`src/rtl/uart_arb_pkg.sv`:
```
// ============================================================================
// Module : uart_arb_pkg
// Brief  : Shared types, constants and pointer helper for the UART TX arbiter.
// Rev    : 1.0 - initial release
// ============================================================================
`default_nettype none

package uart_arb_pkg;

  localparam int BYTE_W = 8;
  localparam int PTR_W  = 4;

  typedef enum logic [0:0] {
    IDLE   = 1'b0,
    LOCKED = 1'b1
  } arb_state_t;

  // Successor of ptr in a ring of n entries; n need not be a power of two.
  function automatic logic [PTR_W-1:0] rr_next(input logic [PTR_W-1:0] ptr, input int n);
    logic [PTR_W-1:0] v_next;
    v_next = ptr + 1'b1;
    if (int'(ptr) >= n - 1) begin
      v_next = '0;
    end
    return v_next;
  endfunction

endpackage

`default_nettype wire

```
`src/rtl/uart_rr_picker.sv`:
```
// ============================================================================
// Module : uart_rr_picker
// Brief  : Round-robin winner search starting at a pointer (double-width scan).
// Rev    : 1.0 - initial release
// ============================================================================
`default_nettype none

module uart_rr_picker
  import uart_arb_pkg::*;
#(
  parameter int NUM_REQ = 4,
  parameter int IDX_W   = 2
) (
  input  logic [NUM_REQ-1:0] i_req,
  input  logic [IDX_W-1:0]   i_ptr,
  output logic               o_any,
  output logic [IDX_W-1:0]   o_idx
);

  logic [2*NUM_REQ-1:0] w_dbl;
  logic [2*NUM_REQ-1:0] w_mask;
  logic [2*NUM_REQ-1:0] w_scan;
  logic                 w_found;

  assign w_dbl = {i_req, i_req};

  // Masking the low copy below the pointer makes the first hit the
  // round-robin winner; the upper copy supplies the wrap-around.
  generate
    for (genvar g = 0; g < 2*NUM_REQ; g++) begin : g_mask
      assign w_mask[g] = (g >= int'(i_ptr));
    end
  endgenerate

  assign w_scan = w_dbl & w_mask;
  assign o_any  = |i_req;

  always_comb begin
    w_found = 1'b0;
    o_idx   = '0;
    for (int j = 0; j < 2*NUM_REQ; j++) begin
      if (!w_found && w_scan[j]) begin
        w_found = 1'b1;
        o_idx   = IDX_W'(j % NUM_REQ);
      end
    end
  end

endmodule

`default_nettype wire

```
`src/rtl/uart_tx_arbiter.sv`:
```
// ============================================================================
// Module : uart_tx_arbiter
// Brief  : Message-atomic round-robin arbiter feeding one UART TX byte channel.
// Rev    : 1.0 - initial release
// ============================================================================
`default_nettype none

module uart_tx_arbiter
  import uart_arb_pkg::*;
#(
  parameter int NUM_REQ      = 4,
  parameter int IDLE_TIMEOUT = 1024,
  localparam int c_owner_w   = (NUM_REQ > 1) ? $clog2(NUM_REQ) : 1
) (
  input  logic                      i_clk,
  input  logic                      i_rst,
  input  logic [NUM_REQ-1:0]        i_req_valid,
  input  logic [NUM_REQ*BYTE_W-1:0] i_req_bits,
  input  logic [NUM_REQ-1:0]        i_req_last,
  output logic [NUM_REQ-1:0]        o_req_ready,
  output logic                      o_tx_valid,
  output logic [BYTE_W-1:0]         o_tx_bits,
  input  logic                      i_tx_ready,
  output logic [c_owner_w-1:0]      o_owner,
  output logic                      o_locked,
  output logic                      o_timeout
);

  localparam int c_idle_w = (IDLE_TIMEOUT > 0) ? $clog2(IDLE_TIMEOUT + 1) : 1;
  localparam logic [c_idle_w-1:0] c_idle_limit = c_idle_w'(IDLE_TIMEOUT - 1);
  localparam logic [c_idle_w-1:0] c_idle_max   = {c_idle_w{1'b1}};

  arb_state_t            r_state;
  logic [c_owner_w-1:0]  r_owner;
  logic [c_owner_w-1:0]  r_ptr;
  logic [c_idle_w-1:0]   r_idle;
  logic                  r_out_valid;
  logic [BYTE_W-1:0]     r_out_bits;
  logic                  r_timeout;

  logic [BYTE_W-1:0]     w_req_byte [NUM_REQ];
  logic                  w_any;
  logic [c_owner_w-1:0]  w_pick;
  logic [c_owner_w-1:0]  w_ptr_next;
  logic                  w_slot_free;
  logic                  w_owner_valid;
  logic                  w_accept;
  logic                  w_idle_hit;

  generate
    for (genvar g = 0; g < NUM_REQ; g++) begin : g_unpack
      assign w_req_byte[g] = i_req_bits[g*BYTE_W +: BYTE_W];
    end
  endgenerate

  uart_rr_picker #(
    .NUM_REQ (NUM_REQ),
    .IDX_W   (c_owner_w)
  ) u_picker (
    .i_req   (i_req_valid),
    .i_ptr   (r_ptr),
    .o_any   (w_any),
    .o_idx   (w_pick)
  );

  assign w_slot_free   = !r_out_valid || i_tx_ready;
  assign w_owner_valid = i_req_valid[r_owner];
  assign w_accept      = (r_state == LOCKED) && w_owner_valid && w_slot_free;
  assign w_idle_hit    = (IDLE_TIMEOUT != 0) && (r_idle == c_idle_limit);
  assign w_ptr_next    = c_owner_w'(rr_next(PTR_W'(r_owner), NUM_REQ));

  // Ready follows the transmitter combinationally so a drain and a refill
  // can happen in the same cycle.
  always_comb begin
    o_req_ready = '0;
    if (r_state == LOCKED) begin
      o_req_ready[r_owner] = w_slot_free;
    end
  end

  always_ff @(posedge i_clk or negedge i_rst) begin
    if (!i_rst) begin
      r_state     <= IDLE;
      r_owner     <= '0;
      r_ptr       <= '0;
      r_idle      <= '0;
      r_out_valid <= 1'b0;
      r_out_bits  <= '0;
      r_timeout   <= 1'b0;
    end else begin
      r_timeout <= 1'b0;

      if (w_accept) begin
        r_out_valid <= 1'b1;
        r_out_bits  <= w_req_byte[r_owner];
      end else if (r_out_valid && i_tx_ready) begin
        r_out_valid <= 1'b0;
      end

      case (r_state)
        IDLE: begin
          if (w_any) begin
            r_owner <= w_pick;
            r_idle  <= '0;
            r_state <= LOCKED;
          end
        end
        LOCKED: begin
          if (w_accept) begin
            r_idle <= '0;
            if (i_req_last[r_owner]) begin
              r_state <= IDLE;
              r_ptr   <= w_ptr_next;
            end
          end else if (!w_owner_valid) begin
            if (w_idle_hit) begin
              r_state   <= IDLE;
              r_timeout <= 1'b1;
              r_ptr     <= w_ptr_next;
              r_idle    <= '0;
            end else if (r_idle != c_idle_max) begin
              r_idle <= r_idle + 1'b1;
            end
          end else begin
            // Owner is presenting data but the slot is busy: not idle.
            r_idle <= '0;
          end
        end
        default: r_state <= IDLE;
      endcase
    end
  end

  assign o_tx_valid = r_out_valid;
  assign o_tx_bits  = r_out_bits;
  assign o_owner    = r_owner;
  assign o_locked   = (r_state == LOCKED);
  assign o_timeout  = r_timeout;

endmodule

`default_nettype wire

```
`config.mk`:
```
export PLATFORM = asap7
export DESIGN_NAME = uart_tx_arbiter
export DESIGN_NICKNAME = d
export VERILOG_FILES = /design/src/rtl/uart_arb_pkg.sv /design/src/rtl/uart_rr_picker.sv /design/src/rtl/uart_tx_arbiter.sv
export SDC_FILE = /design/constraint.sdc
export NUM_CORES = 1
export LEC_CHECK = 0
export BUFFER_PORTS_ARGS = -buffer_cell BUFx2_ASAP7_75t_R
export CORE_MARGIN = 1
export CORE_UTILIZATION = 35
export CORNER = TC
export DETAILED_ROUTE_END_ITERATION = 10
export GPL_TIMING_DRIVEN = 0
export PLACE_DENSITY = 0.57
export SLEW_MARGIN = 20
export SYNTH_ARGS = -nofsm -noshare
export SYNTH_HDL_FRONTEND = slang
export SYNTH_HIERARCHICAL = 1
export SYNTH_MINIMUM_KEEP_SIZE = 0
export SYNTH_SLANG_ARGS = --single-unit
```
`constraint.sdc`:
```
# times in ps, capacitances in fF
create_clock -name i_clk -period 400 [get_ports i_clk]
set_input_delay 100 -clock i_clk [delete_from_list [all_inputs] [get_ports i_clk]]
set_output_delay 100 -clock i_clk [all_outputs]
set_load 10 [all_outputs]
```
==> flow_summary.ini, run 1 <==
[run_status]
status = completed

[yosys]
synth.ff_latch_count = 26
synthFlopType = DFFASRHQNx1
synth_top_area_share_pct = 34.0
share_of_synthesized_flip_flops_with_an_asynchronous_set_or_reset_pct = 100
synthCells = 226
synth_sequential_area_ratio_pct = 34.0
synthTopCellsByArea = DFFASRHQNx1, AO21x1, AOI211x1
yosysTopAreaCell = DFFASRHQNx1
post_synthesis_instance_area_um2 = 29.0
synth.lib_cells_used.distinct = 37
yosysWarnings = 33
synth.avg_cell_area_um2 = 0.128

[drt]
wl_um = 645
post_drt_wl_per_cell_um = 1.69
drc_errors = 0
vias_per_cell = 6.14
drt_iter0_markers = 41
ant_nets = 0
routed-via-count = 2347
drt_first_pass_iters = 3

[cts]
cts.clk_slew.worst_paths_ps = 44
clock_tree.root_cell = BUFx2
htree_levels = 1
cts-buffers-inserted = 3
clk_latency_ps = 51
cts_hold_buf = 0
cts.path.max_buffers = 2
cts_tree = done
cts_sinks = 26

[sta]
report.final.hold_viol_count = 0
timing.final.crit_period_ps = 385
final_setup_fails = 0
grt_setup_unrepaired = no
fin_crit_share_pct = 96.2
timing_worst_slew_pin_value_ps = 116
fmax_mhz = 2600
slew_headroom_pct = 63.8
report.final.slew_viol_count = 0
timing.setup.tns_ps = 0
setup_clock_skew_after_layout_ps = 5.04

[critical_path]
timing.critical_path.from_type = flop
timing.reg2reg.setup_slack_ps = 76
critPathMaxFanout = 10
type_of_destination_of_the_critical_path = primary output
rr_endpoint = o_tx_bits[5]$_DFFE_PN0P_
required_ps = 300
worst_r2r_startpoint = o_owner[1]$_DFFE_PN0P_
worstSetupPathType = flop to primary output
reg2regPathDepth = 8
cp_data_arrival_time_ps = 285

[finish]
final_layout_size_suffix_gt1_share_pct = 38.0
nets = 360
num_antenna_cells = 0
signed_area_change_from_the_synthesized_netlist_to_the_final_layout_pct = 27.6
regArea_um2 = 9.86
multi_input_area_um2 = 16.2
fillCellCount = 468
postLayoutCoreUtil_pct = 45.7

[pwr]
cellInternalPower_w = 0.000262
power_frac_comb_pct = 72.5
power.leakage_nw = 25.1
total_power_w = 0.000552
powerDensity_nw_per_um2 = 14900
irDropWorstVdd_mv = 3.35
switchingPower_w = 0.000290
sw_frac_of_total_pct = 52.6
seq_power_share_pct = 20.4
clock_group_share_of_total_power_pct = 7.1

[die]
initial_core_utilization_pct = 35.9
placement_rows = 33
die_w_um = 11.1
design.core.area_um2 = 80.8
ioPinCount = 60
fp.dieArea_um2 = 123
fp.dieH_um = 11.1

[job]
maxCapViolCount = 0

[placement]
dp_hpwl_um = 516
finalWeightedCongestion = 0.564
placement.io_buffers = 59

[global_routing]
overall_global_routing_usage_pct = 6.51
first_pass_grt_wire_length_um = 1040
globalRoute.totalOverflow = 0
first_global_vias = 2249
grt_max_degree = 27

[worst_hold_path]
hp-class = input port to asynchronous set/reset pin
==> layout by cell type, fill, tap and decap left out, types with 2 or more instances in the layout <==
cell / n
AOI21x1: 2
INVx1: 37
NAND2x1: 14
DFFASRHQNx1: 26
OA22x2: 2
BUFx6f: 3
BUFx2: 71
AND3x1: 12
TIEHIx1: 26
AO21x1: 24
OAI21x1: 13
OR4x1: 3
NOR3x1: 2
OR2x2: 13
OA211x2: 11
AOI211x1: 10
AND2x2: 5
OAI22x1: 3
NOR2x1: 6
OA221x2: 2
BUFx3: 4
AO32x1: 3
AOI22x1: 2
OR3x1: 7
==> stage by stage <==
stage	cells	setup slack [ps]	hold slack, ps	area (µm²)
after global placement	376	53.1	68.3	36.3
after global routing	382	2.48	61.2	37.0
final	382	15.3	59.5	37.0
after detailed placement	376	52.7	70.3	36.3
after CTS	382	3.06	59.9	36.9
after floorplan	251	45.7	66.9	30.1
==> worst max-delay path by stage <==
stage                            from                       end  slack (ps)  cells past startpoint
2_1_floorplan  o_owner[1]$_DFFE_PN0P_            o_req_ready[2]          46                      3
4_1_cts        o_owner[1]$_DFFE_PN0P_            o_req_ready[3]           3                      5
5_1_grt        o_owner[1]$_DFFE_PN0P_            o_req_ready[3]           2                      5
3_3_place_gp           i_req_valid[0]  o_tx_bits[5]$_DFFE_PN0P_          53                      8
6_report       o_owner[1]$_DFFE_PN0P_            o_req_ready[3]          15                      5
3_5_place_dp           i_req_valid[0]  o_tx_bits[5]$_DFFE_PN0P_          53                      8
==> critical path: stages, from the launching register on <==
cell	delay (ps)
DFFASRHQNx1	87
BUFx6f	32
BUFx2	33
OR3x1	33
INVx1	9
BUFx2	37
==> Yosys cell counts (all sizes together) (2+ instances only) <==
cell type  number
AND3           12
INV            38
NOR2            6
AOI22           2
AOI21           2
AO32            3
BUF            14
OR4             4
OR2            14
OA221           2
AO21           25
OR3             7
AND2            5
OA22            2
OA211          11
OAI22           3
NOR3            2
NAND2          14
OAI21          13
AOI211         10
OR5             2
DFFASRHQN      26
==> sequential cells by signal, summed over array words and instances (netlist names) <==
signal and count:
r_idle 11, o_tx_bits 8, o_owner 2, r_ptr 2, o_locked 1, o_timeout 1
o_tx_valid 1
==> routing by layer <==
metal | track usage, % | vias to the layer above | routed length (µm)
M1 | - | 939 | -
M2 | 14.0 | 1244 | 251
M3 | 12.2 | 115 | 293
M4 | 1.74 | 49 | 41
M5 | 4.10 | 0 | 59
M6 | 0 | 0 | 0
M7 | 0 | - | 0
==> what timing repair did <==
item | 4_1_cts | 5_1_grt
endpoints found under the setup margin | 2 | 1
pin swaps | 0 | 0
setup buffers | 2 | 0
gates resized for setup | 1 | 3
endpoints found under the hold margin | 0 | 0
==> kinds of logic (layout without fill, tap and decap cells) <==
group / Yosys count / after routing / synth area share [%]
XOR/XNOR: 1 / 1 / 0.553
flip-flops: 26 / 26 / 34.0
AND/OR/NAND/NOR: 69 / 69 / 22.5
buffers and inverters: 52 / 117 / 9.81
AO/OA/AOI/OAI: 77 / 77 / 32.9
other: 1 / 26 / 0.151
==> layout make-up <==
type / instances / area share (%)
multi-input combinational: 147 / 43.9
sequential: 26 / 26.7
timing repair buffer: 61 / 12.1
tap: 66 / 5.21
inverter: 38 / 4.53
buffer: 14 / 3.43
tie: 26 / 3.08
clock buffer: 4 / 1.06
==> power by group through the flow <==
stage | sequential, W | combinational, W | clock, W
CTS | 0.000112 | 0.000399 | 0.0000405
detailed placement | 0.000115 | 0.000393 | 0
floorplan | 0.000114 | 0.000329 | 0
global route | 0.000114 | 0.000418 | 0.0000425
global placement | 0.000115 | 0.000392 | 0
finish | 0.000113 | 0.000400 | 0.0000393
Note: power is estimated with default switching activity, not from simulation.
==> run 2: changes to the inputs <==
- MAX_ROUTING_LAYER: unset -> M5
==> run 2 against run 1 <==
Power is essentially flat; cell count is the same; critical path type unchanged; clock power is essentially flat; via count grew 0.26%; sequential power is essentially flat; die area is the same; worst setup slack gained 1.4 ps; clock-buffer cell count is the same; register-to-register slack is essentially flat; design area is the same; hold slack gained 0.40 ps.
==> flow_summary.ini, run 2 (same netlist as run 1, synthesis figures left out) <==
[run_status]
status = completed

[die]
ioPinCount = 60
die_w_um = 11.1
fp.dieArea_um2 = 123
initial_core_utilization_pct = 35.9
placement_rows = 33
fp.dieH_um = 11.1
design.core.area_um2 = 80.8

[critical_path]
worst_r2r_startpoint = o_owner[1]$_DFFE_PN0P_
path_delay_family = buffers and inverters
critical_path_depth = 5
timing.critical_path.from_type = flop
crit_slowest_cell = DFFASRHQNx1
type_of_destination_of_the_critical_path = primary output
worstSetupPathType = flop to primary output
cp_data_arrival_time_ps = 283
reg2regPathDepth = 8
critical_path.max_stage_delay_ps = 86
path_buf_inv = 4
rr_endpoint = o_tx_bits[5]$_DFFE_PN0P_
required_ps = 300
worstPathCellList = BUFx6f -> BUFx2 -> OR3x1 -> INVx1 -> BUFx2
critPathMaxFanout = 10
worst_path_most_repeated_cell = BUFx2
timing.reg2reg.setup_slack_ps = 76

[sta]
report.final.hold_viol_count = 0
timing_worst_slew_pin_value_ps = 116
finalWorstSetupSlack_ps = 16.7
final_setup_fails = 0
timing.setup.tns_ps = 0
hold-worst-slack_ps = 59.9
grt_setup_unrepaired = no
report.final.slew_viol_count = 0
setup_clock_skew_after_layout_ps = 5.32
timing.final.crit_period_ps = 383
fin_crit_share_pct = 95.8
fmax_mhz = 2610
slew_headroom_pct = 63.7

[cts]
clk_latency_ps = 51
htree_levels = 1
cts.path.max_buffers = 2
cts_tree = done
cts_hold_buf = 0
cts-buffers-inserted = 3
cts_sinks = 26
cts.clk_slew.worst_paths_ps = 44
clock_tree.root_cell = BUFx2

[pwr]
switchingPower_w = 0.000290
power.leakage_nw = 25.1
sw_frac_of_total_pct = 52.6
clock_group_share_of_total_power_pct = 7.1
powerDensity_nw_per_um2 = 14900
seq_power_share_pct = 20.4
cellInternalPower_w = 0.000262
power_frac_comb_pct = 72.5
irDropWorstVdd_mv = 3.35

[drt]
detailed_routing_wirelength_on_m2_um = 263
top_layer_used = M5
drt_first_pass_iters = 3
ant_nets = 0
post_drt_wl_per_cell_um = 1.69
m4_wirelength_um = 31
drt_iter0_markers = 52
vias_per_cell = 6.16
drc_errors = 0
routed-via-count = 2353
wl_um = 645
routed-wl-m3_um = 291

[placement]
post-place-ws_ps = 52.6
finalWeightedCongestion = 0.563
dp_cells = 376
place_area_um2 = 36.3
dp_hpwl_um = 516
placement.io_buffers = 59

[global_routing]
first_global_vias = 2237
globalRoute.totalOverflow = 0
first_pass_grt_wire_length_um = 1040
grt_max_degree = 27
overall_global_routing_usage_pct = 8.47

[finish]
nets = 360
max_flop_register = r_idle
flip_flop_count_of_the_largest_register_all_copies_and_words_added = 11
layout_commonest_cell = BUFx2
signed_area_change_from_the_synthesized_netlist_to_the_final_layout_pct = 27.6
final_design_area_no_fill_um2 = 37.0
final_cell_mix = BUFx2, INVx1, DFFASRHQNx1, TIEHIx1, AO21x1
final_layout_size_suffix_gt1_share_pct = 38.0
final_cells = 382
fillCellCount = 468
regArea_um2 = 9.86
multi_input_area_um2 = 16.2
num_antenna_cells = 0

[worst_hold_path]
hp-class = input port to asynchronous set/reset pin

[job]
maxCapViolCount = 0
-- run 2: cell counts in the layout (fill, tap and decap cells not counted) --
Identical to the previous run, type by type.
-- run 2: worst max path at each step --
stage                                 startpoint                       end  slack, ps
after floorplan           o_owner[1]$_DFFE_PN0P_            o_req_ready[2]         46
after global placement            i_req_valid[0]  o_tx_bits[5]$_DFFE_PN0P_         53
after detailed placement          i_req_valid[0]  o_tx_bits[5]$_DFFE_PN0P_         53
after CTS                 o_owner[1]$_DFFE_PN0P_            o_req_ready[3]          3
after global routing      o_owner[1]$_DFFE_PN0P_            o_req_ready[3]          2
final                     o_owner[1]$_DFFE_PN0P_            o_req_ready[3]         17
-- run 2: final cells by class --
| type | instances | area share, % |
|---|---|---|
| Inverter | 38 | 4.53 |
| Buffer | 14 | 3.43 |
| Timing Repair Buffer | 61 | 12.1 |
| Tie cell | 26 | 3.08 |
| Sequential cell | 26 | 26.7 |
| Multi-Input combinational cell | 147 | 43.9 |
| Tap cell | 66 | 5.21 |
| Clock buffer | 4 | 1.06 |
-- run 2: power groups by stage --
stage | clock (W) | sequential [W] | combinational (W)
global route | 0.0000425 | 0.000114 | 0.000418
floorplan | 0 | 0.000114 | 0.000329
global placement | 0 | 0.000115 | 0.000392
CTS | 0.0000405 | 0.000112 | 0.000399
finish | 0.0000391 | 0.000113 | 0.000400
detailed placement | 0 | 0.000115 | 0.000393
-- run 2: what timing repair did --
| action | CTS | global route |
|---|---|---|
| endpoints found under the setup margin | 2 | 1 |
| gates cloned | 0 | 0 |
| gates resized for setup | 1 | 3 |
| setup buffers | 2 | 0 |
-- run 2: per-stage QoR --
stage	total power (W)	utilization, %
2_1_floorplan	0.000442	-
3_3_place_gp	0.000507	44.9
3_5_place_dp	0.000509	44.9
4_1_cts	0.000552	45.6
5_1_grt	0.000575	45.7
6_report	0.000552	45.7
-- run 2: worst reg2reg max path: stages (launching register included) --
cell and delay, ps:
DFFASRHQNx1 84, BUFx3 28, AND2x2 21, AOI211x1 13, OR4x1 41, BUFx2 38, BUFx2 46, AOI211x1 21
AO21x1 20
-- run 2: per-layer routing --
| layer | vias to the layer above | global-route usage, % |
|---|---|---|
| M3 | 116 | 12.2 |
| M7 | - | - |
| M1 | 939 | - |
| M6 | 0 | - |
| M5 | 0 | 4.06 |
| M4 | 49 | 1.25 |
| M2 | 1249 | 14.5 |
==> run 3: changes to the inputs <==
- clock period: 400 -> 450 ps (I/O delays scaled with it)
==> run 3 against run 2 <==
Power is 12% lower; worst setup slack gained 13 ps; utilization fell by 0.34 points; clock power is 11% lower.
==> flow_summary.ini, run 3 (same netlist as run 1, synthesis figures left out) <==
[sta]
fin_crit_share_pct = 93.4
timing.setup.tns_ps = 0
final_setup_fails = 0
timing_worst_slew_pin_value_ps = 116
grt_setup_unrepaired = no
hold-worst-slack_ps = 66.8
timing.final.crit_period_ps = 420
fmax_mhz = 2380
report.final.hold_viol_count = 0
setup_clock_skew_after_layout_ps = 5.42
slew_headroom_pct = 63.7
report.final.slew_viol_count = 0

[die]
design.core.area_um2 = 80.8
fp.dieArea_um2 = 123
ioPinCount = 60
placement_rows = 33
initial_core_utilization_pct = 35.9
die_w_um = 11.1
fp.dieH_um = 11.1

[placement]
placement.io_buffers = 59
finalWeightedCongestion = 0.563
place_area_um2 = 36.3
dp_hpwl_um = 516

[run_status]
status = completed

[global_routing]
globalRoute.totalOverflow = 0
overall_global_routing_usage_pct = 8.45
first_global_vias = 2224
grt_max_degree = 27
first_pass_grt_wire_length_um = 1040

[critical_path]
timing.critical_path.from_type = flop
type_of_destination_of_the_critical_path = primary output
worst_r2r_startpoint = o_owner[1]$_DFFE_PN0P_
worstSetupPathType = flop to primary output
critPathMaxFanout = 10
required_ps = 338
cp_data_arrival_time_ps = 308
cp_launch_point = o_owner[1]$_DFFE_PN0P_
reg2regPathDepth = 7

[finish]
final_design_area_no_fill_um2 = 36.7
layout_commonest_cell = BUFx2
num_antenna_cells = 0
fillCellCount = 465
nets = 358
regArea_um2 = 9.86
multi_input_area_um2 = 16.2
final_cell_mix = BUFx2, INVx1, DFFASRHQNx1, TIEHIx1, AO21x1
signed_area_change_from_the_synthesized_netlist_to_the_final_layout_pct = 26.6
max_flop_register = r_idle
final_layout_size_suffix_gt1_share_pct = 37.3
flip_flop_count_of_the_largest_register_all_copies_and_words_added = 11

[pwr]
clock_group_share_of_total_power_pct = 7.2
cellInternalPower_w = 0.000227
power.leakage_nw = 24.7
irDropWorstVdd_mv = 2.96
switchingPower_w = 0.000256
total_power_w = 0.000483
seq_power_share_pct = 20.7
power_frac_comb_pct = 72.1
powerDensity_nw_per_um2 = 13200
sw_frac_of_total_pct = 53.1

[cts]
clk_latency_ps = 51
ctsResizeCount = 0
cts_setup_buffers = 0
cts_sinks = 26
htree_levels = 1
cts.clk_slew.worst_paths_ps = 43
cts.path.max_buffers = 2
cts_tree = done
cts-buffers-inserted = 3
clock_tree.root_cell = BUFx2
cts_hold_buf = 0

[worst_hold_path]
hp-class = flop to flop
min-delay-start = o_tx_bits[3]$_DFFE_PN0P_
whs_path_depth = 2

[job]
maxCapViolCount = 0

[drt]
drt_iter0_markers = 35
routed-via-count = 2351
vias_per_cell = 6.19
ant_nets = 0
post_drt_wl_per_cell_um = 1.69
wl_um = 643
drt_first_pass_iters = 3
drc_errors = 0
## run 3: path summary, 6_finish.rpt
| check | end | slack (ps) |
|---|---|---|
| setup / recovery | o_req_ready[2] | 30 |
| hold / removal | o_tx_bits[3]$_DFFE_PN0P_ | 67 |
| setup reg to reg | o_tx_bits[5]$_DFFE_PN0P_ | 107 |
| hold reg to reg | o_tx_bits[3]$_DFFE_PN0P_ | 67 |
| max in group asynchronous | o_tx_bits[6]$_DFFE_PN0P_ | 349 |
| min in group asynchronous | r_idle[4]$_DFFE_PN0P_ | 72 |
## run 3: stage by stage
step / util (%) / std cells / setup slack (ps)
6_report: 45.4 / 380 / 29.8
5_1_grt: 45.4 / 380 / 12.8
3_5_place_dp: 44.9 / 376 / 90.1
4_1_cts: 45.4 / 380 / 25.8
2_1_floorplan: - / 251 / 83.2
3_3_place_gp: 44.9 / 376 / 90.6
## run 3: layout make-up
cell class,count,area share [%]
multi-input combinational,147,44.3
sequential,26,26.9
buffer,14,3.22
tap,66,5.24
inverter,38,4.53
clock buffer,4,1.07
timing repair buffer,59,11.7
tie,26,3.10
## run 3: critical path, cell delays in order, from the launching register on
cell	delay [ps]
DFFASRHQNx1	87
INVx1	47
BUFx2	51
AND3x1	32
BUFx2	37
## run 3: per-layer routing
| layer | track usage, % | up-vias | wire length, µm |
|---|---|---|---|
| M2 | 14.5 | 1250 | 261 |
| M3 | 12.1 | 117 | 290 |
| M1 | - | 935 | - |
| M6 | - | 0 | 0 |
| M4 | 1.25 | 49 | 32 |
| M7 | - | - | 0 |
| M5 | 4.06 | 0 | 58 |
## run 3: power by group through the flow
stage	registers [W]	clock network, W	logic, W
detailed placement	0.000103	0	0.000349
finish	0.000100	0.0000347	0.000348
global placement	0.000102	0	0.000349
floorplan	0.000101	0	0.000292
global route	0.000102	0.0000378	0.000364
CTS	0.000100	0.0000360	0.000350
